<file path="config.mk">
export PLATFORM = ihp-sg13g2
export DESIGN_NAME = debounce_scheduler
export DESIGN_NICKNAME = d
export VERILOG_FILES = /design/src/rtl/debounce_pkg.sv /design/src/rtl/debounce_channel.sv /design/src/rtl/debounce_scheduler.sv
export SDC_FILE = /design/constraint.sdc
export NUM_CORES = 1
export LEC_CHECK = 0
export ABC_AREA = 1
export ABC_CLOCK_PERIOD_IN_PS = 4100
export BUFFER_PORTS_ARGS = -buffer_cell sg13g2_buf_2
export CORE_ASPECT_RATIO = 0.9
export CORE_MARGIN = 24
export CORE_UTILIZATION = 55
export CTS_CLUSTER_DIAMETER = 80
export CTS_CLUSTER_SIZE = 6
export DETAILED_ROUTE_END_ITERATION = 7
export PLACE_DENSITY_LB_ADDON = 0.3
export SETUP_SLACK_MARGIN = 0.15
export SYNTH_ARGS = -nofsm -noshare
export SYNTH_HDL_FRONTEND = slang
export SYNTH_SLANG_ARGS = --single-unit
</file>
<file path="constraint.sdc">
create_clock -name clk -period 4.1 [get_ports clk]
set_clock_uncertainty 0.05 [all_clocks]
set_input_delay 0.205 -clock clk [delete_from_list [all_inputs] [get_ports clk]]
set_output_delay 0.205 -clock clk [all_outputs]
set_load 0.005 [all_outputs]
</file>
<file path="src/rtl/debounce_pkg.sv">
// Shared definitions for the debounce scheduler: channel state encodings and
// a ceiling-log2 helper used to size the grant index.
package debounce_pkg;

  typedef enum logic [1:0] {
    ARMED   = 2'd0,
    PENDING = 2'd1,
    TIMING  = 2'd2,
    HELD    = 2'd3
  } chan_state_e;

  // Returns at least 1 so a single-bit index is produced for small counts.
  function automatic int clog2(input int n);
    int w;
    w = 1;
    while ((1 << w) < n) w++;
    return w;
  endfunction

endpackage

</file>
<file path="src/rtl/debounce_channel.sv">
// One button channel: two-flop synchronizer for the active-low button and the
// request/timing/held state machine that produces the confirmed-press pulse.
//
// state   | meaning
// --------+---------------------------------------------------------------
// ARMED   | idle, waiting for a synchronized press
// PENDING | press seen, requesting the shared timer
// TIMING  | owns the shared timer, input ignored until evaluation
// HELD    | press confirmed and pulsed, waiting for release
module debounce_channel
  import debounce_pkg::*;
(
  input  logic clk,
  input  logic rst,
  input  logic btn_n,
  input  logic grant,
  input  logic timer_done,
  output logic req,
  output logic press_pulse
);

  logic        sync_q1;
  logic        s;
  chan_state_e state;
  chan_state_e state_nxt;
  logic        pulse_nxt;

  always_ff @(posedge clk) begin
    if (rst) begin
      sync_q1     <= 1'b0;
      s           <= 1'b0;
      state       <= ARMED;
      press_pulse <= 1'b0;
    end else begin
      sync_q1     <= ~btn_n;
      s           <= sync_q1;
      state       <= state_nxt;
      press_pulse <= pulse_nxt;
    end
  end

  always_comb begin
    state_nxt = state;
    pulse_nxt = 1'b0;
    case (state)
      ARMED: begin
        if (s) state_nxt = PENDING;
      end
      PENDING: begin
        if (!s)         state_nxt = ARMED;
        else if (grant) state_nxt = TIMING;
      end
      TIMING: begin
        if (timer_done) begin
          if (s) begin
            state_nxt = HELD;
            pulse_nxt = 1'b1;
          end else begin
            state_nxt = ARMED;
          end
        end
      end
      HELD: begin
        if (!s) state_nxt = ARMED;
      end
      default: state_nxt = ARMED;
    endcase
  end

  assign req = (state == PENDING) && s;

endmodule

</file>
<file path="src/rtl/debounce_scheduler.sv">
// Debounces NUM_BTNS active-low buttons with one shared wait counter, handed
// to requesting channels by a round-robin arbiter.
module debounce_scheduler
  import debounce_pkg::*;
#(
  parameter int NUM_BTNS      = 4,
  parameter int MAX_CLK_COUNT = 480000 - 1,
  parameter int CNT_WIDTH     = 20
) (
  input  logic                          clk,
  input  logic                          rst,
  input  logic [NUM_BTNS-1:0]           btn_n,
  output logic [NUM_BTNS-1:0]           press_pulse,
  output logic                          busy,
  output logic [clog2(NUM_BTNS)-1:0]    grant_id
);

  localparam int ID_W = clog2(NUM_BTNS);

  logic [NUM_BTNS-1:0]  req;
  logic [NUM_BTNS-1:0]  grant_vec;
  logic [NUM_BTNS-1:0]  done_vec;
  logic [CNT_WIDTH-1:0] cnt;
  logic [ID_W-1:0]      rr_ptr;
  logic [ID_W-1:0]      grant_idx;
  logic                 grant_vld;
  logic                 timer_eval;
  logic                 cooldown;
  int                   idx;

  for (genvar i = 0; i < NUM_BTNS; i++) begin : g_ch
    debounce_channel u_ch (
      .clk         (clk),
      .rst         (rst),
      .btn_n       (btn_n[i]),
      .grant       (grant_vec[i]),
      .timer_done  (done_vec[i]),
      .req         (req[i]),
      .press_pulse (press_pulse[i])
    );
  end

  assign timer_eval = busy && (cnt == CNT_WIDTH'(MAX_CLK_COUNT));

  // The cycle right after an evaluation is held idle so consecutive grants
  // are always separated by a full cycle with the timer free.
  always_comb begin
    grant_vld = 1'b0;
    grant_idx = '0;
    idx       = 0;
    for (int k = 0; k < NUM_BTNS; k++) begin
      idx = int'(rr_ptr) + k;
      if (idx >= NUM_BTNS) idx = idx - NUM_BTNS;
      if (!grant_vld && req[idx] && !busy && !cooldown) begin
        grant_vld = 1'b1;
        grant_idx = ID_W'(idx);
      end
    end
  end

  always_comb begin
    grant_vec = '0;
    done_vec  = '0;
    if (grant_vld)  grant_vec[grant_idx] = 1'b1;
    if (timer_eval) done_vec[grant_id]   = 1'b1;
  end

  always_ff @(posedge clk) begin
    if (rst) begin
      busy     <= 1'b0;
      grant_id <= '0;
      cnt      <= '0;
      rr_ptr   <= '0;
      cooldown <= 1'b0;
    end else begin
      cooldown <= timer_eval;
      if (busy) begin
        if (timer_eval) busy <= 1'b0;
        else            cnt  <= cnt + CNT_WIDTH'(1);
      end else if (grant_vld) begin
        busy     <= 1'b1;
        grant_id <= grant_idx;
        cnt      <= '0;
        rr_ptr   <= (grant_idx == ID_W'(NUM_BTNS - 1)) ? '0 : grant_idx + ID_W'(1);
      end
    end
  end

endmodule

</file>
## Word-level counts from Yosys, hierarchy flattened

Index checks and enable logic that the tools add are counted.

| storage, ports and cells | value |
|---|---|
| register bits | 46 |
| latch bits | 0 |
| memory bits (writable) | 0 |
| bits in read-only memories | 0 |
| output and inout bits | 7 |
| word-level logic and storage cells | 193 |
| memories kept | 0 |

| operators by class | value |
|---|---|
| add/subtract/negate cells | 9 |
| multiply operators | 0 |
| divide/modulo/power cells | 0 |
| order comparisons | 12 |
| equal/unequal tests | 31 |
| shifts and indexed selects | 0 |
| muxes and demuxes | 69 |
| bitwise operators | 13 |
| reductions and logical operators | 38 |

Operators by type and width:

| cell | count |
|---|---|
| less-than comparator 32 x 4 -> 1 bit, second input constant | 4 |
| two-way mux 32 bit | 4 |
| two-way mux 20 bit | 3 |
| two-way mux 2 bit | 29 |
| one-hot mux 2 bit (4 select lines) | 4 |
| two-way mux 1 bit | 21 |
| adder 20 x 1 -> 20 bit, second input constant | 1 |
| equality test 20 x 19 -> 1 bit, second input constant | 1 |
| equality test 2 bit, second input constant | 9 |
| logical AND 1 bit | 18 |
| inequality test 2 bit, second input constant | 9 |
| AND reduction 4 bit | 4 |
| inverter 1 bit | 13 |
| inequality test 3 bit, second input constant | 4 |
| OR reduction 3 bit | 4 |
| subtractor 3 x 3 -> 4 bit, second input constant | 3 |
| >= comparator 3 bit, second input constant | 3 |
| binary-select mux 1 bit (select 2 bit) | 4 |
| equality test 2 x 1 -> 1 bit, second input constant | 4 |
| zero test 2 bit | 4 |
| two-way mux 4 bit | 2 |
| inequality test 2 x 1 -> 1 bit, second input constant | 4 |
| adder 2 x 2 -> 3 bit, second input constant | 2 |
| less-than comparator 2 x 3 -> 1 bit, second input constant | 2 |
| other kinds (9) | 16 |

## Logic depth before layout (Yosys ltp)

| depth | value |
|---|---|
| word-level depth | 31 |
| depth in mapped cells | 16 |

## Modules after synthesis

A second synthesis with hierarchy kept.

| unflattened totals | value |
|---|---|
| cell total of the unflattened synthesis | 353 |
| area, all modules | 4,857.1 um^2 |

Modules (own cells, without submodules):

| module | times used | cells an instance | area an instance (um^2) | seq. area each (um^2) |
|---|---|---|---|---|
| debounce_scheduler | 1 | 213 | 2,904.8 | 1,273.7 |
| debounce_channel | 4 | 35 | 488.1 | 244.9 |

## Worst setup path before layout

Ideal clock, no wire load.

| timing path | value |
|---|---|
| path kind | register to register |
| start | reg cnt[0] |
| end | reg cnt[18] |
| library setup time | 0.121 ns |
| arrival | 1.433 ns |
| required time | 3.929 ns |
| slack | 2.497 ns |
| stages on the path, launching flop included | 13 |
| path buffers | 0 |
| period minus slack after synthesis | 1.603 ns |
| path through | dfrbpq_1 -> nand2_2 -> nor2_2 -> nand4_1 -> nor3_2 -> nand3_1 -> nor3_2 -> nand3_1 -> nor2_2 -> nand2b_2 -> nand2_2 -> nand2_2 -> a21oi_2 |

| on the way | value |
|---|---|
| longest elaborated chain between the ends | 4 |
| elaborated cells on any way between the ends | 7 |
| classes of those cells | add/sub: 1; eq/ne: 2; mux: 2; reduce/logical: 2 |

Ends and longest elaborated chain:

| element | line | RTL |
|---|---|---|
| from (decl) | debounce_scheduler.sv:23 | `logic [CNT_WIDTH-1:0] cnt;` |
| from (signal assigned) | debounce_scheduler.sv:79 | `else cnt <= cnt + CNT_WIDTH'(1);` |
| branches (longest 4 deep; another with adder 20 x 1 -> 20 bit) | - |  |

Parallel ways; which one is timed is not known. The select of a mux whose other input is x is not followed.
A chain may end at the register's enable or synchronous reset.

## Worst setup path after layout

| timing path | value |
|---|---|
| start | reg cnt[0] |
| end | reg cnt[8] |

Same word-level chain as after synthesis.

==> out/metrics.cfg <==
[run_status]
status=complete, no violations

[worst_setup_path]
regToRegEndpoint=cnt[8]
reg2reg_depth=12
critPathKind=reg -> reg
timing.rr.start=cnt[0]
worstSetupStartpointType=flop
reg2reg_slack_ns=1.97
critPathRequiredTime_ns=4.14
endpoint_kind=flop
path_max_fanout=8
arrival_ns=2.17

[layout]
syn_to_final_growth_pct=11.01
final_common_cell=nand2_1
multi_input_area_um2=2186
layout-drive-gt1-share=0.09268
regArea_um2=2253
mostFrequentLayoutCells=nand2_1 (61), dfrbpq_1 (46), tiehi (46)
n_antenna_cell=0
fin_nets=416
n_fill_cell=429

[logic_synthesis]
synthSimpleGateAreaFrac=0.3482
synth.distinct_cells=29
synth_warnings=1
yosys.area.top_type_share=0.4701
ys_seq_area_frac=0.4701
synthXorXnorAreaFrac=0.003028
syn_area_um2=4794
synthMuxAreaShare=0
ys_seq_elements=46
avgSynthCellArea_um2=13.94
synth-compound-area-share=0.1048
synth_top_area_cell=dfrbpq_1
synth_comb_area_leader=simple AND/OR/NAND/NOR gates
netlist_instances=344
synthFlopType=dfrbpq_1
yosys-top-cells-area=dfrbpq_1 (47%), nand2_1 (9.2%), nand3_1 (6.6%)

[routing]
drcViolationCount=0
vias=2303
drt_wl_total_um=7871
dr.pass1.iters=4
metal2_length_um=3961
wl_metal3_um=3626
ant_nets=0
wl_per_cell_um=19.20
via_per_inst=5.617
drt-initial-drc-count=123
dr_wl_metal4_um=283

[clock_network]
clk-insertion-delay-late_ns=0.23
clockBufferDepth=2
cts_tree=done
cts_setup_buffers=0
cts_num_sinks=46
clk_pin_slew_ns=0.05
cts_resized=0
root_buffer=buf_4
cts_buffers=9
cts_max_level=3
hold_buffers=0

[worst_hold_path]
min_path_cells=2
holdCritPathClass=in -> reg
hold_path_startpoint=btn_n[0]
worstHoldEndpoint=g_ch[0].u_ch.sync_q1

[power_and_ir_drop]
clkPwrFrac=0.139
p_int_uw=895.4
power_frac_seq=0.556
comb_power_share=0.305
leakage_uw=0.1967
power_density_nw_per_um2=244.8
peakVddDrop_mv=1.830
p_sw_frac=0.3125
p_total_uw=1303
p_switching_uw=407.1

[timing]
slew_violations=0
holdWs_ns=0.03406
fin_crit_ns=2.131
hold_viol=0
worst_pin_slew_ns=0.2996
max_freq_ghz=0.4693
layout_setup_ws_ns=1.969
rsz0062_at_grt=no
relSlewSlack=0.8805
finalCritPeriodShare=0.5197
setup_violations=0
drv_fanout=0
setup_tns_ns=0

[floorplanning]
tapCellCount=0
fp.dieH_um=136.6
ios=13
coreArea_um2=8183
rows=22
die_x_um=146.4
start_util=0.5858
fp.dieArea_um2=19990

[global_routing]
overflow=0
antenna_found_initial=0
grt_pass1_wl_um=13130
grt_max_degree=9
track_usage=0.05726
grt_pass1_vias=2347

[placed_design]
post-place-ws_ns=1.987
io_buffers=12
hpwl_um=6182
place.gp.congestion=0.4703

[flow_run]
max-cap-violations=0

-- routing by layer --
metal | part of all wire | track usage | vias up
Metal1 | - | - | 1257
Metal2 | 0.50 | 0.1356 | 1004
Metal3 | 0.46 | 0.09643 | 42
Metal4 | 0.036 | 0.002378 | 0
Metal5 | 0 | 0 | -
-- cell type report --
| cell class | instances | share of cell area |
|---|---|---|
| timing repair buffer | 22 | 0.03409 |
| inverter | 41 | 0.04228 |
| tie | 46 | 0.06273 |
| sequential | 46 | 0.4235 |
| multi-input combinational | 244 | 0.4108 |
| clock buffer | 9 | 0.02455 |
| clock inverter | 2 | 0.002046 |
-- cell families after synthesis --
kind of cell	after synthesis
flops	46
xor+xnor	1
buf+inv	53
compound gates	50
simple gates	193
other cells	1
-- worst max-delay path by stage --
stage | start | endpoint | slack, ns
2_1_floorplan | cnt[0] | cnt[18] | 2.50
3_3_place_gp | rr_ptr[1] | cnt[14] | 2.05
3_5_place_dp | cnt[0] | cnt[8] | 1.99
4_1_cts | cnt[0] | cnt[8] | 1.96
5_1_grt | cnt[0] | cnt[8] | 1.64
6_report | cnt[0] | cnt[8] | 1.97
-- critical path, stage by stage (launching register included) --
cell and delay, ns:
dfrbpq_1 0.24, nand2_2 0.06, nor2_2 0.09, nand4_1 0.18
inv_1 0.09, nand2_1 0.14, nor3_2 0.21, nor2_1 0.19
nor2_2 0.14, buf_1 0.18, buf_1 0.19, nand2_1 0.08
a221oi_1 0.13
-- per-stage QoR --
| stage | instances | utilization | cell area (µm²) |
|---|---|---|---|
| final | 410 | 0.6503 | 5322 |
| after global routing | 410 | 0.6503 | 5322 |
| after CTS | 410 | 0.6503 | 5322 |
| after detailed placement | 399 | 0.6330 | 5180 |
| after global placement | 399 | 0.6330 | 5180 |
| after floorplan | 389 | - | 5120 |
-- Yosys cell counts (2+ instances only) --
library cell and n:
nand2_1 61, dfrbpq_1 46, inv_1 40, nand3_1 35, nor2_1 35, a21oi_1 26, nor2b_1 14, nor3_1 13
o21ai_1 12, buf_1 9, nand2_2 6, nor4_1 6, a221oi_1 5, nand4_1 4, nor3_2 4, a21o_1 3
a22oi_1 3, nand2b_1 3, nand3b_1 3, nor2_2 3, and2_1 2, and3_1 2, buf_8 2, nand2b_2 2
-- sequential cells by signal, indices dropped and copies added, names as in the netlist --
name and flops:
busy 1, cnt 20, cooldown 1, g_ch.u_ch.press_pulse 4, g_ch.u_ch.s 4, g_ch.u_ch.state 8
g_ch.u_ch.sync_q1 4, grant_id 2, rr_ptr 2
-- power by group through the flow --
stage / Sequential, µW / Clock [µW] / Combinational (µW)
after floorplan: 717 / 0 / 307
after global placement: 729 / 0 / 382
after detailed placement: 731 / 0 / 393
after CTS: 723 / 184 / 396
after global routing: 730 / 201 / 453
final: 724 / 181 / 398
No activity file was read; power rests on OpenSTA's default activity.
